File: config.mk
export PLATFORM = asap7
export DESIGN_NAME = uart_image_bridge
export DESIGN_NICKNAME = d
export VERILOG_FILES = /design/src/rtl/uart_image_bridge.sv
export SDC_FILE = /design/constraint.sdc
export NUM_CORES = 1
export LEC_CHECK = 0
export BUFFER_PORTS_ARGS = -buffer_cell BUFx2_ASAP7_75t_R
export CORE_MARGIN = 2
export CORE_UTILIZATION = 24
export CORNER = BC
export CTS_CLUSTER_DIAMETER = 10
export DETAILED_ROUTE_END_ITERATION = 16
export SYNTH_ARGS = -nofsm -noshare
export SYNTH_HDL_FRONTEND = slang
export SYNTH_SLANG_ARGS = --single-unit
File: constraint.sdc
# times in ps, capacitances in fF
create_clock -name clk -period 220 [get_ports clk]
set_input_delay 44 -clock clk [delete_from_list [all_inputs] [get_ports clk]]
set_output_delay 44 -clock clk [all_outputs]
set_load 3 [all_outputs]
File: src/rtl/uart_image_bridge.sv
// uart_image_bridge
//  Byte-stream to memory bridge between the UART core and port b of the
//  dual-port image memory.
//   'L' (0x4C): receive WIDTH*HEIGHT pixel bytes and write them to words
//               0..N-1, four pixels per word, little-endian. Reply 0x06.
//   'D' (0x44): read words RESULT_BASE..RESULT_BASE+N-1 and send each word
//               LSB first.
//  Optional feature (macro UART_IMAGE_BRIDGE_CHECKSUM_EN): an 8-bit XOR of all
//  image bytes, received or sent, is cleared on each command and sent as one
//  extra byte after the 0x06 (load) or after the last image byte (dump).
// Ports
//  clk, rst           system clock, asynchronous active-low reset
//  rx_data, rx_stb    received byte and its 1-cycle valid pulse
//  tx_data, tx_stb    byte to send; tx_stb held until tx_ack
//  tx_ack             1-cycle pulse: UART accepted tx_data
//  mem_en, mem_we     memory port enable / write enable
//  mem_addr, mem_dw   word address / write data
//  mem_dr             read data, valid 1 cycle after a read enable
//  busy               high in every state except IDLE
//  state_dbg          current FSM state encoding
// TX handshake: tx_data is stable while tx_stb=1. A cycle with tx_stb=1 and
// tx_ack=1 accepts the byte; tx_stb is low the following cycle, and a new byte
// is raised only from a cycle in which tx_stb is low, so one ack moves exactly
// one byte.
module uart_image_bridge #(
  parameter int WIDTH       = 352,
  parameter int HEIGHT      = 288,
  parameter int ADDR_WIDTH  = 16,
  parameter int RESULT_BASE = WIDTH * HEIGHT / 4
) (
  input  logic                  clk,
  input  logic                  rst,
  input  logic [7:0]            rx_data,
  input  logic                  rx_stb,
  output logic [7:0]            tx_data,
  output logic                  tx_stb,
  input  logic                  tx_ack,
  output logic                  mem_en,
  output logic                  mem_we,
  output logic [ADDR_WIDTH-1:0] mem_addr,
  output logic [31:0]           mem_dw,
  input  logic [31:0]           mem_dr,
  output logic                  busy,
  output logic [2:0]            state_dbg
);

  localparam int N     = WIDTH * HEIGHT / 4;
  localparam int TOTAL = WIDTH * HEIGHT;
  localparam int CNT_W = $clog2(TOTAL);
  localparam logic [7:0] CMD_LOAD = 8'h4C;
  localparam logic [7:0] CMD_DUMP = 8'h44;
  localparam logic [7:0] ACK_BYTE = 8'h06;

  if (WIDTH % 4 != 0) begin : g_bad_width
    $error("uart_image_bridge: WIDTH must be a multiple of 4");
  end
  if ((64'(RESULT_BASE) + 64'(N)) > (64'd1 << ADDR_WIDTH)) begin : g_bad_addr
    $error("uart_image_bridge: result image does not fit in ADDR_WIDTH");
  end

  typedef enum logic [2:0] {
    ST_IDLE      = 3'd0,
    ST_LOAD      = 3'd1,
    ST_LOAD_ACK  = 3'd2,
    ST_DUMP_RD   = 3'd3,
    ST_DUMP_WAIT = 3'd4,
    ST_DUMP_TX   = 3'd5
`ifdef UART_IMAGE_BRIDGE_CHECKSUM_EN
    , ST_CSUM_TX = 3'd6
`endif
  } state_t;

`ifdef UART_IMAGE_BRIDGE_CHECKSUM_EN
  localparam state_t ST_AFTER = ST_CSUM_TX;
`else
  localparam state_t ST_AFTER = ST_IDLE;
`endif

  state_t                state, next_state;
  logic [CNT_W-1:0]      byte_cnt;
  logic [ADDR_WIDTH-1:0] word_idx;
  logic [ADDR_WIDTH-1:0] wr_addr;
  logic                  wr_pulse;
  logic [31:0]           word_q;
  logic [1:0]            byte_sel;
  logic                  tx_want;
  logic [7:0]            tx_byte;
  logic                  tx_done;
  logic                  last_byte;
  logic                  last_word;
`ifdef UART_IMAGE_BRIDGE_CHECKSUM_EN
  logic [7:0]            csum;
`endif

  assign tx_done   = tx_stb & tx_ack;
  assign last_byte = (byte_cnt == CNT_W'(TOTAL - 1));
  assign last_word = (word_idx == ADDR_WIDTH'(N - 1));

  // Reads are a pure function of the state; writes are a registered pulse
  // in the cycle after the 4th byte of a word. The two never coincide.
  assign mem_en    = wr_pulse | (state == ST_DUMP_RD);
  assign mem_we    = wr_pulse;
  assign mem_addr  = (state == ST_DUMP_RD) ? (ADDR_WIDTH'(RESULT_BASE) + word_idx) : wr_addr;
  assign busy      = (state != ST_IDLE);
  assign state_dbg = state;

  always_ff @(posedge clk or negedge rst) begin
    if (!rst) state <= ST_IDLE;
    else      state <= next_state;
  end

  always_comb begin
    next_state = state;
    tx_want    = 1'b0;
    tx_byte    = 8'h00;
    case (state)
      ST_IDLE: begin
        if (rx_stb) begin
          if (rx_data == CMD_LOAD)      next_state = ST_LOAD;
          else if (rx_data == CMD_DUMP) next_state = ST_DUMP_RD;
        end
      end
      ST_LOAD: begin
        if (rx_stb && last_byte) next_state = ST_LOAD_ACK;
      end
      ST_LOAD_ACK: begin
        tx_want = 1'b1;
        tx_byte = ACK_BYTE;
        if (tx_done) next_state = ST_AFTER;
      end
      ST_DUMP_RD:   next_state = ST_DUMP_WAIT;
      ST_DUMP_WAIT: next_state = ST_DUMP_TX;
      ST_DUMP_TX: begin
        tx_want = 1'b1;
        tx_byte = word_q[{byte_sel, 3'b000} +: 8];
        if (tx_done && byte_sel == 2'd3) next_state = last_word ? ST_AFTER : ST_DUMP_RD;
      end
`ifdef UART_IMAGE_BRIDGE_CHECKSUM_EN
      ST_CSUM_TX: begin
        tx_want = 1'b1;
        tx_byte = csum;
        if (tx_done) next_state = ST_IDLE;
      end
`endif
      default: next_state = ST_IDLE;
    endcase
  end

  always_ff @(posedge clk or negedge rst) begin
    if (!rst) begin
      tx_stb   <= 1'b0;
      tx_data  <= 8'h00;
      wr_pulse <= 1'b0;
      wr_addr  <= '0;
      mem_dw   <= 32'h0;
      word_q   <= 32'h0;
      byte_cnt <= '0;
      word_idx <= '0;
      byte_sel <= 2'd0;
`ifdef UART_IMAGE_BRIDGE_CHECKSUM_EN
      csum     <= 8'h00;
`endif
    end else begin
      wr_pulse <= 1'b0;
      // tx_stb is only raised from a low cycle, which yields the one-cycle gap.
      if (tx_stb) begin
        if (tx_ack) tx_stb <= 1'b0;
      end else if (tx_want) begin
        tx_stb  <= 1'b1;
        tx_data <= tx_byte;
      end
      case (state)
        ST_IDLE: begin
          if (rx_stb && (rx_data == CMD_LOAD || rx_data == CMD_DUMP)) begin
            byte_cnt <= '0;
            word_idx <= '0;
            byte_sel <= 2'd0;
`ifdef UART_IMAGE_BRIDGE_CHECKSUM_EN
            csum     <= 8'h00;
`endif
          end
        end
        ST_LOAD: begin
          if (rx_stb) begin
            mem_dw[{byte_cnt[1:0], 3'b000} +: 8] <= rx_data;
            if (byte_cnt[1:0] == 2'd3) begin
              wr_pulse <= 1'b1;
              wr_addr  <= ADDR_WIDTH'(byte_cnt >> 2);
            end
            if (!last_byte) byte_cnt <= byte_cnt + CNT_W'(1);
`ifdef UART_IMAGE_BRIDGE_CHECKSUM_EN
            csum <= csum ^ rx_data;
`endif
          end
        end
        ST_DUMP_WAIT: word_q <= mem_dr;
        ST_DUMP_TX: begin
          if (tx_done) begin
            byte_sel <= byte_sel + 2'd1;
            if (byte_sel == 2'd3 && !last_word) word_idx <= word_idx + ADDR_WIDTH'(1);
`ifdef UART_IMAGE_BRIDGE_CHECKSUM_EN
            csum <= csum ^ tx_data;
`endif
          end
        end
        default: ;
      endcase
    end
  end

endmodule

## Word-level counts from Yosys, hierarchy flattened

Index checks and enable logic that the tools add are counted.

- Register bits: 127
- Bits of input ports: 44

- Add/subtract/negate cells: 5
- Equality and inequality tests: 21
- Shifts and indexed selects: 3
- Muxes and demuxes: 29
- Bitwise gates (word level): 3
- Reductions and logical operators: 18

Operator list:

| cell | number |
|---|---|
| $mux W16 | 4 |
| $mux W17 | 3 |
| $pmux W17 S2 | 1 |
| $bwmux W32 | 1 |
| $pmux W16 S2 | 1 |
| $shift A8 B7 Y32 const A | 1 |
| $shiftx A32 B6 Y8 | 1 |
| $shiftx A8 B7 Y32 | 1 |
| $mux W3 | 6 |
| $ne A2 B2 Y1 const B | 9 |
| $pmux W3 S6 | 1 |
| $add A17 B1 Y17 const B | 1 |
| $eq A17 B17 Y1 const B | 1 |
| $add A15 B16 Y16 const A | 1 |
| $add A16 B1 Y16 const B | 1 |
| $eq A16 B15 Y1 const B | 1 |
| $eq A8 B7 Y1 const B | 2 |
| $pmux W8 S2 | 1 |
| $reduce_and A4 Y1 | 2 |
| $mux W1 | 7 |
| $neg A5 Y7 | 1 |
| $eq A3 B2 Y1 const B | 2 |
| $eq A3 B3 Y1 const B | 2 |
| $mux W2 | 3 |
| other kinds (18) | 25 |

## Depth between registers and ports, before layout

Gate-level depths: netlist of run 1.

- Depth after elaboration: 6
- Mapped depth: 9
- Depth with buffers taken out: 6

## Worst setup path before layout of run 1

No wires, ideal clock.

- Path kind: flip-flop to flip-flop
- Start point: reg word_idx[1]
- End point: reg word_idx[8]
- Setup time: 14.7 ps
- Arrival: 231.7 ps
- Setup slack: -26.3 ps
- Stages on the path, launching flop included: 9
- Path buffers: 2
- Clock period less this slack: 246.3 ps
- Cell sequence: DFFASRHQNx1 -> OR5x1 -> BUFx3 -> OR4x2 -> NOR2x1 -> AO221x2 -> BUFx6f -> AO21x1 -> OA21x2

- Cells in the longest elaborated chain, start to end: 5
- Elaborated cells on any way between the ends: 9
- Classes of those cells: add/sub: 1; eq/ne: 2; mux: 3; reduce/logical: 3

Ends and longest elaborated chain:

| what | RTL line | text |
|---|---|---|
| from (decl) | 81 | `logic [ADDR_WIDTH-1:0] word_idx;` |
| from (signal assigned) | 200 | `if (byte_sel == 2'd3 && !last_word) word_idx <= word_idx + ADDR_WIDTH'(1);` |
| branches (longest 5 deep; another with $add A16 B1 Y16) | -- |  |

Several ways; the timed one is not identified. The select of a mux whose other input is x is not followed.
A chain may end at the register's enable or synchronous reset.

## Worst setup path in the final report of run 1

- Start point: reg state[2], in the netlist state_dbg[2]
- End point: out mem_addr[6]

- Cells in the longest elaborated chain, start to end: 2

Ends and longest elaborated chain:

| what | RTL line | text |
|---|---|---|
| from (decl) | 79 | `state_t state, next_state;` |
| from (signal assigned) | 109 | `else state <= next_state;` |
| $eq A3 B2 Y1 | 103 | `assign mem_addr = (state == ST_DUMP_RD) ? (ADDR_WIDTH'(RESULT_BASE) + word_idx) : wr_addr;` |
| $mux W16 | 103 |  |
| to (decl) | 40 | `output logic [ADDR_WIDTH-1:0] mem_addr,` |

Every way passes these cells.

==> results of run 1 <==
[stage by stage]
step	setup TNS, ps	utilization (%)	worst slack [ps]	instances
after floorplan	-393	-	-22.1	834
after global placement	-2.80	29.5	-1.48	1117
after detailed placement	-9.99	29.5	-2.83	1117
after CTS	-695	32.5	-46.0	1204
after global routing	-885	33.0	-51.7	1217
final	-684	33.0	-45.2	1217
[synth_stat cells]
cell type	count
BUFx5	1
AND5x1	2
NAND2x1	40
AO21x2	3
OR5x1	7
NAND2x2	1
AO32x1	12
OR3x4	3
BUFx6f	2
NOR2x1	58
OR3x1	18
XNOR2x2	5
AOI211x1	2
OR4x1	10
DFFASRHQNx1	127
BUFx12f	1
BUFx2	33
AO22x1	2
OA31x2	2
AO31x2	1
AO221x1	2
OA21x2	45
AND3x1	47
OAI21x1	15
INVx2	1
OR2x2	9
AO21x1	108
OA211x2	9
AND4x2	3
AND4x1	1
AOI21x1	17
AO221x2	1
TIEHIx1	1
BUFx3	3
AND2x4	1
OR4x2	2
AND2x2	10
INVx1	103
[repair_timing]
action	CTS	global route
setup buffers	16	13
hold buffers	36	0
setup endpoints to repair	36	54
hold endpoints to repair	59	0
cloned	4	3
pin swaps	14	31
gates resized for setup	60	18
[cells by family after synthesis]
family                    after synthesis  synth area share, %
AOI/OAI and AO/OA                     219                 22.6
and+or+nand+nor                       212                 19.7
buffers and inverters                 144                 8.02
DFF                                   127                 48.9
xor gates and xnor gates                5                0.814
other                                   1               0.0444
[state kept, by name (all words and copies together) (netlist names)]
| name | flops |
|---|---|
| mem_dw | 32 |
| mem_we | 1 |
| word_q | 32 |
| tx_data | 8 |
| byte_cnt | 17 |
| wr_addr | 15 |
| byte_sel | 2 |
| word_idx | 16 |
| state_dbg | 3 |
| tx_stb | 1 |
[cell type report]
type | instances | area (sq um) | area share, %
clock buffer | 23 | 4.65 | 3.49
clock inverter | 9 | 0.816 | 0.613
inverter | 104 | 4.62 | 3.47
multi-input combinational | 440 | 44.4 | 33.3
sequential | 127 | 48.1 | 36.1
tap | 148 | 4.32 | 3.24
tie | 127 | 5.55 | 4.17
timing repair buffer | 239 | 20.7 | 15.6
[layer usage]
| metal | wire, microns | global-route usage [%] |
|---|---|---|
| M2 | 1050 | 12.4 |
| M3 | 1200 | 9.72 |
| M4 | 248 | 2.03 |
| M5 | 90 | 1.43 |
| M6 | 0 | 0 |
| M7 | 0 | 0 |
[worst max path at each step]
stage | startpoint | to | cells after the start
after global placement | byte_cnt[4] | byte_cnt[6] | 8
after global routing | word_idx[8] | mem_addr[14] | 6
after floorplan | word_idx[0] | word_idx[8] | 9
final | state_dbg[2] | mem_addr[6] | 6
after CTS | word_idx[9] | mem_addr[14] | 6
after detailed placement | byte_cnt[4] | byte_cnt[6] | 8
[power breakdown]
group	total [W]	switching [W]	internal (W)
Combinational	0.00268	0.00131	0.00137
Clock	0.00101	0.000395	0.000617
Sequential	0.00158	0.000262	0.00132
[worst reg2reg max path: stages (launching register included)]
cell	delay (ps)
DFFASRHQNx1	44
BUFx3	19
BUFx3	15
AND3x1	21
INVx1	9
BUFx3	13
OR3x1	23
AO221x2	36
AO21x1	20
AO22x1	19
==> impl_metrics.json, run 1 <==
{
  "ys_seq_elements": 127,
  "clkTransAtPathRegs_ps": 12,
  "fin_ws_ps": -45.2,
  "setup_viol": 31,
  "die_h_microns": 24.3,
  "syn_to_final_growth_pct": 35.3,
  "cts_buffers": 17,
  "die_x_microns": 24.3,
  "synthTopCellsByArea": "DFFASRHQNx1 49%, AO21x1 9.6%, NOR2x1 5.2%",
  "slew_viol_final": 0,
  "worstMarginPinSlew_ps": 84.6,
  "first_pass_iters": 4,
  "placed_cell_area_sq_um": 119,
  "root_buffer": "BUFx4",
  "status": "finished with violations",
  "n_antenna_cell": 0,
  "fp-row-count": 74,
  "wl_per_cell_microns": 2.12,
  "synth_top_area_share_pct": 48.9,
  "synthesis.area_sq_um": 98.5,
  "cts.sinks": 127,
  "worstHoldStart": "mem_dr[23]",
  "finalInstanceArea_sq_um": 133,
  "crit_path_max_incr_delay_ps": 46,
  "whs_ps": 5.15,
  "grt_util_all_layers_pct": 5.22,
  "cts_tree": "done",
  "vias_per_cell": 6.49,
  "drc": 0,
  "min_to": "word_q[23]",
  "cp_data_arrival_time_ps": 221,
  "cts_buffer_depth": 2,
  "p_leak_nw": 72.2,
  "powerDensity_nw_per_um2": 39600,
  "cp-end-kind": "output port",
  "layout.nets": 1100,
  "num-fill-cells": 1874,
  "ios": 107,
  "die_area_sq_um": 589,
  "dp_hpwl_microns": 1890,
  "grt_max_degree": 41,
  "path_cells": "INVx2 > OR3x2 > BUFx12f > NAND2x2 > OA21x2 > BUFx6f",
  "skew_ps": 3.62,
  "first_global_vias": 7071,
  "coreArea_sq_um": 404,
  "crit_family": "flip-flops",
  "io_buffer_count": 106,
  "final_cell_mix": "127 x DFFASRHQNx1, 127 x TIEHIx1, 122 x BUFx2, 108 x AO21x1, 101 x INVx1",
  "hp-class": "input pin to register",
  "start_kind": "register",
  "reg2reg_slack_ps": -6,
  "finalCriticalPeriod_ps": 265,
  "violations": "negative setup slack",
  "h-tree-depth": 4,
  "yosysWarnings": 1,
  "hold_depth": 3,
  "rsz0062_at_grt": "yes",
  "grt_pass1_wl_microns": 3910,
  "cap_violations": 0,
  "path_max_fanout": 7,
  "wirelength_microns": 2590,
  "grt.overflow.total": 0,
  "slew_headroom_pct": 73.6,
  "clkLatencyLatePin_ps": 63,
  "reg2reg_to": "word_idx[4]",
  "post-route-period-util_pct": 121,
  "synth.largest_area_cell": "DFFASRHQNx1",
  "rr_startpoint": "state_dbg[0]",
  "fmax_mhz": 3770,
  "ir_worst_vdd_v": 0.0110,
  "worstPathRequired_ps": 176,
  "reg2reg_depth": 9,
  "drtIter0Drc": 228,
  "ant_nets": 0,
  "crit_slowest_cell": "DFFASRHQNx1",
  "critPathBufInv": 3,
  "drive_gt1_share_pct": 36.5,
  "place_congestion": 0.545,
  "num_vias": 7895,
  "syn_avg_cell_area_sq_um": 0.139,
  "start_util_pct": 24.4,
  "synthCells": 708,
  "p_total_w": 0.00528,
  "seq_area_frac_synth_pct": 48.9,
  "crit_type": "register to output port",
  "hold_viol": 0,
  "ys_types": 38
}
Note: power is estimated with default switching activity, not from simulation.
==> inputs of run 2 (changes only) <==
Settings changed: CORE_MARGIN 2 to unset.
Clock period 220 ps to 210 ps, I/O delays scaled along.
==> impl_metrics.json, run 2 (synthesis gave the netlist of run 1 again) <==
{
  "status": "finished with violations",
  "violations": "negative setup slack",
  "start_util_pct": 24.4,
  "fp-row-count": 74,
  "reg_top3": "mem_dw x32, word_q x32, byte_cnt x17",
  "finalCriticalPeriod_ps": 261,
  "num_vias": 8011,
  "final_cell_mix": "138 x BUFx2, 127 x DFFASRHQNx1, 127 x TIEHIx1, 108 x AO21x1, 104 x BUFx3",
  "worstMarginPinSlew_ps": 73.4,
  "crit_type": "register to output port",
  "hp-class": "input pin to register",
  "grt_max_degree": 41,
  "drc": 0,
  "coreArea_sq_um": 404,
  "cts_buffer_depth": 2,
  "post-route-period-util_pct": 124,
  "drtIter0Drc": 186,
  "wl_per_cell_microns": 1.98,
  "pre_cts_ws_ps": -9.58,
  "cp-end-kind": "output port",
  "slew_viol_final": 0,
  "root_buffer": "BUFx4",
  "grt_util_all_layers_pct": 6.06,
  "cap_violations": 0,
  "syn_to_final_growth_pct": 41.1,
  "drive_gt1_share_pct": 40.0,
  "dp_hpwl_microns": 1800,
  "die_h_microns": 22.3,
  "layout.nets": 1148,
  "cts_tree": "done",
  "cp_data_arrival_time_ps": 219,
  "vias_per_cell": 6.33,
  "finalInstanceArea_sq_um": 139,
  "stdcell_count": 1265,
  "skew_ps": 4.16,
  "layout_commonest_cell": "BUFx2",
  "cts.sinks": 127,
  "setup_viol": 58,
  "slew_headroom_pct": 77.1,
  "rr_startpoint": "word_idx[8]",
  "place_congestion": 0.570,
  "n_antenna_cell": 0,
  "rsz0062_at_grt": "yes",
  "grt_pass1_wl_microns": 3840,
  "ios": 107,
  "die_x_microns": 22.3,
  "h-tree-depth": 4,
  "placed_cell_area_sq_um": 121,
  "clkTransAtPathRegs_ps": 13,
  "ir_worst_vdd_v": 0.0111,
  "io_buffer_count": 106,
  "p_leak_nw": 77.9,
  "wirelength_microns": 2510,
  "post-place-cells": 1138,
  "worstPathRequired_ps": 168,
  "hold_viol": 0,
  "start_kind": "register",
  "startpoint": "word_idx[8]",
  "ant_nets": 0,
  "cts_buffers": 17,
  "first_global_vias": 7175,
  "first_pass_iters": 4,
  "path_max_fanout": 3,
  "powerDensity_nw_per_um2": 40200,
  "clkLatencyLatePin_ps": 63,
  "die_area_sq_um": 496,
  "grt.overflow.total": 0,
  "fin_ws_ps": -51.4,
  "fmax_mhz": 3830,
  "worstHoldStart": "mem_dr[15]"
}
[run 2: report_power, final]
part           switching (W)  leakage (nW)  internal, W
sequential          0.000262          14.3      0.00138
clock               0.000436          4.43     0.000531
combinational        0.00142          59.2      0.00156
[run 2: layout make-up]
cell class	count	area, sq um
multi-input cells	440	45.0
repair buffers	287	25.8
tie cells	127	5.55
clock buffers	19	3.67
clock inverters	13	1.87
flip-flops and latches	127	48.1
well taps	148	4.32
fillers	1844	265
inverters	104	4.68
[run 2: repair_timing]
item                       4_1_cts  5_1_grt
gates resized for setup         75       33
setup endpoints to repair       76       87
hold buffers                    35       14
setup buffers                   22       19
cloned                           6        1
hold endpoints to repair        49       14
pin swaps                       30       23
[run 2: path summary, 6_finish.rpt]
kind / cells after the start / slack, ps / endpoint
min reg2reg: 1 / 41 / wr_addr[14]
max: 6 / -51 / mem_addr[14]
min in group asynchronous: 3 / 10 / word_q[26]
max in group asynchronous: 3 / 170 / state_dbg[2]
min: 3 / 4 / word_q[15]
max reg2reg: 8 / -16 / word_idx[15]
[run 2: per-stage QoR]
step                setup TNS, ps  util, %  hold WS [ps]  total power [W]
finish                      -1096     34.4          3.74          0.00558
global route                -1439     34.4         0.706          0.00578
CTS                         -1077     33.5         0.134          0.00549
detailed placement           -196     30.1          41.1          0.00420
global placement             -169     30.1          40.6          0.00419
floorplan                    -750        -          25.1          0.00351
[run 2: per-layer routing]
layer  routed length, microns  track usage, %  vias to the layer above
M3                       1210            11.7                      464
M6                          0               0                        0
M7                          0               0                        -
M2                       1010            14.5                     4428
M1                          -               -                     3054
M5                         46            1.14                        0
M4                        245            2.31                       65
[run 2: critical path: stages, from the launching register on]
cell and delay, ps:
DFFASRHQNx1 45, AO21x1 21, OR3x1 24, AND2x2 17, XNOR2x2 18, OA21x2 18
BUFx6f 13
==> inputs of run 3 (changes only) <==
Settings changed: CELL_PAD_IN_SITES_DETAIL_PLACEMENT set to 0, CELL_PAD_IN_SITES_GLOBAL_PLACEMENT set to 1, PLACE_DENSITY set to 0.54.
==> impl_metrics.json, run 3 (synthesis gave the netlist of run 1 again) <==
{
  "skew_ps": 4.77,
  "cp.depth": 6,
  "first_global_vias": 7403,
  "path_max_fanout": 7,
  "hold_viol": 0,
  "h-tree-depth": 4,
  "cts.sinks": 127,
  "first_pass_iters": 3,
  "worstPathRequired_ps": 168,
  "ir_worst_vdd_v": 0.0100,
  "layout_commonest_cell": "BUFx2",
  "start_kind": "register",
  "ios": 107,
  "crit_path_max_incr_delay_ps": 44,
  "cp_data_arrival_time_ps": 226,
  "drc": 0,
  "post-route-period-util_pct": 127,
  "layout.nets": 1178,
  "slew_headroom_pct": 65.3,
  "post-place-cells": 1156,
  "wl_per_cell_microns": 2.06,
  "fmax_mhz": 3740,
  "cap_violations": 0,
  "grt_util_all_layers_pct": 6.54,
  "powerDensity_nw_per_um2": 40600,
  "path_cells": "BUFx3 > OR3x2 > BUFx6f > NAND2x1 > OA21x2 > BUFx3",
  "syn_to_final_growth_pct": 44.3,
  "grt.overflow.total": 0,
  "crit_family": "buffers and inverters",
  "cts_buffers": 17,
  "die_x_microns": 22.3,
  "crit_type": "register to output port",
  "grt_max_degree": 34,
  "coreArea_sq_um": 404,
  "worstMarginPinSlew_ps": 111,
  "crit_slowest_cell": "DFFASRHQNx1",
  "num_vias": 8022,
  "final_cell_mix": "147 x BUFx2, 127 x DFFASRHQNx1, 127 x TIEHIx1, 113 x BUFx3, 108 x AO21x1",
  "finish.utilization_pct": 35.2,
  "hp-class": "input pin to register",
  "reg_top3": "mem_dw x32, word_q x32, byte_cnt x17",
  "crit_top_cell": "BUFx3",
  "ant_nets": 0,
  "io_buffer_count": 106,
  "status": "finished with violations",
  "finalInstanceArea_sq_um": 142,
  "drive_gt1_share_pct": 41.9,
  "cts_buffer_depth": 2,
  "violations": "negative setup slack",
  "p_leak_nw": 82.7,
  "start_util_pct": 24.4,
  "vias_per_cell": 6.20,
  "placed_cell_area_sq_um": 123,
  "pre_cts_ws_ps": -10.7,
  "cp-end-kind": "output port",
  "fin_ws_ps": -57.5,
  "drtIter0Drc": 177,
  "finalCriticalPeriod_ps": 267,
  "n_antenna_cell": 0,
  "wirelength_microns": 2670,
  "slew_viol_final": 0,
  "hold_depth": 3,
  "die_h_microns": 22.3,
  "rsz0062_at_grt": "yes",
  "stdcell_count": 1294,
  "clkTransAtPathRegs_ps": 11,
  "clkLatencyLatePin_ps": 64,
  "die_area_sq_um": 496,
  "grt_pass1_wl_microns": 4070,
  "setup_viol": 112,
  "place_congestion": 0.531,
  "dp_hpwl_microns": 1960,
  "cts_tree": "done",
  "root_buffer": "BUFx4",
  "fp-row-count": 74,
  "num-fill-cells": 1994,
  "critPathBufInv": 3,
  "reg2reg_depth": 11
}
## run 3: changes by cell type in the layout (fill, tap and decap cells not counted), sizes merged
cell     delta
BUF        +36
CKINVDC     -3
INV         -3
AO221       -1
## run 3: path summary, 6_finish.rpt
check                              from           end  slack (ps)
setup reg to reg           state_dbg[2]  byte_cnt[14]         -32
setup / recovery           state_dbg[1]   mem_addr[8]         -57
hold reg to reg             wr_addr[14]   wr_addr[14]          41
max in group asynchronous           rst    word_q[20]         123
min in group asynchronous           rst   wr_addr[13]          11
hold / removal                mem_dr[1]     word_q[1]           5
## run 3: tightest hold or removal path, stage by stage
cell and delay (ps):
BUFx2 10, BUFx2 12, AO21x1 14
## run 3: cell type report
class / instances / area [sq um] / area share, %
tie cells: 127 / 5.55 / 3.91
multi-input cells: 439 / 44.8 / 31.5
clock inverters: 7 / 0.569 / 0.400
repair buffers: 318 / 29.3 / 20.6
well taps: 148 / 4.32 / 3.04
inverters: 104 / 4.71 / 3.31
flip-flops and latches: 127 / 48.1 / 33.9
clock buffers: 24 / 4.72 / 3.32
## run 3: power breakdown
part / switching [W] / leakage, nW / internal (W)
combinational: 0.00145 / 63.5 / 0.00165
sequential: 0.000256 / 14.3 / 0.00138
clock: 0.000393 / 4.88 / 0.000644
total: 0.00210 / 82.7 / 0.00368
## run 3: per-stage QoR
stage                     hold WS (ps)  total power [W]  TNS (ps)
after floorplan                   25.1          0.00351      -750
after global placement            40.9          0.00424      -112
after detailed placement          41.0          0.00425      -147
after CTS                       0.0619          0.00567     -1204
after global routing              1.59          0.00599     -3027
final                             4.54          0.00578     -2356
## run 3: timing repair
action / 4_1_cts / 5_1_grt
setup endpoints to repair: 50 / 73
hold buffers: 48 / 13
cloned: 7 / 2
setup buffers: 24 / 17
endpoints found under the hold margin: 64 / 13
resized for setup: 95 / 44
pin swaps: 31 / 36
## run 3: layer usage
| layer | track usage, % | routed length (microns) |
|---|---|---|
| M4 | 1.97 | 149 |
| M5 | 1.87 | 72 |
| M3 | 13.0 | 1310 |
| M2 | 15.1 | 1130 |
| M7 | 0 | 0 |
| M6 | 0 | 0 |
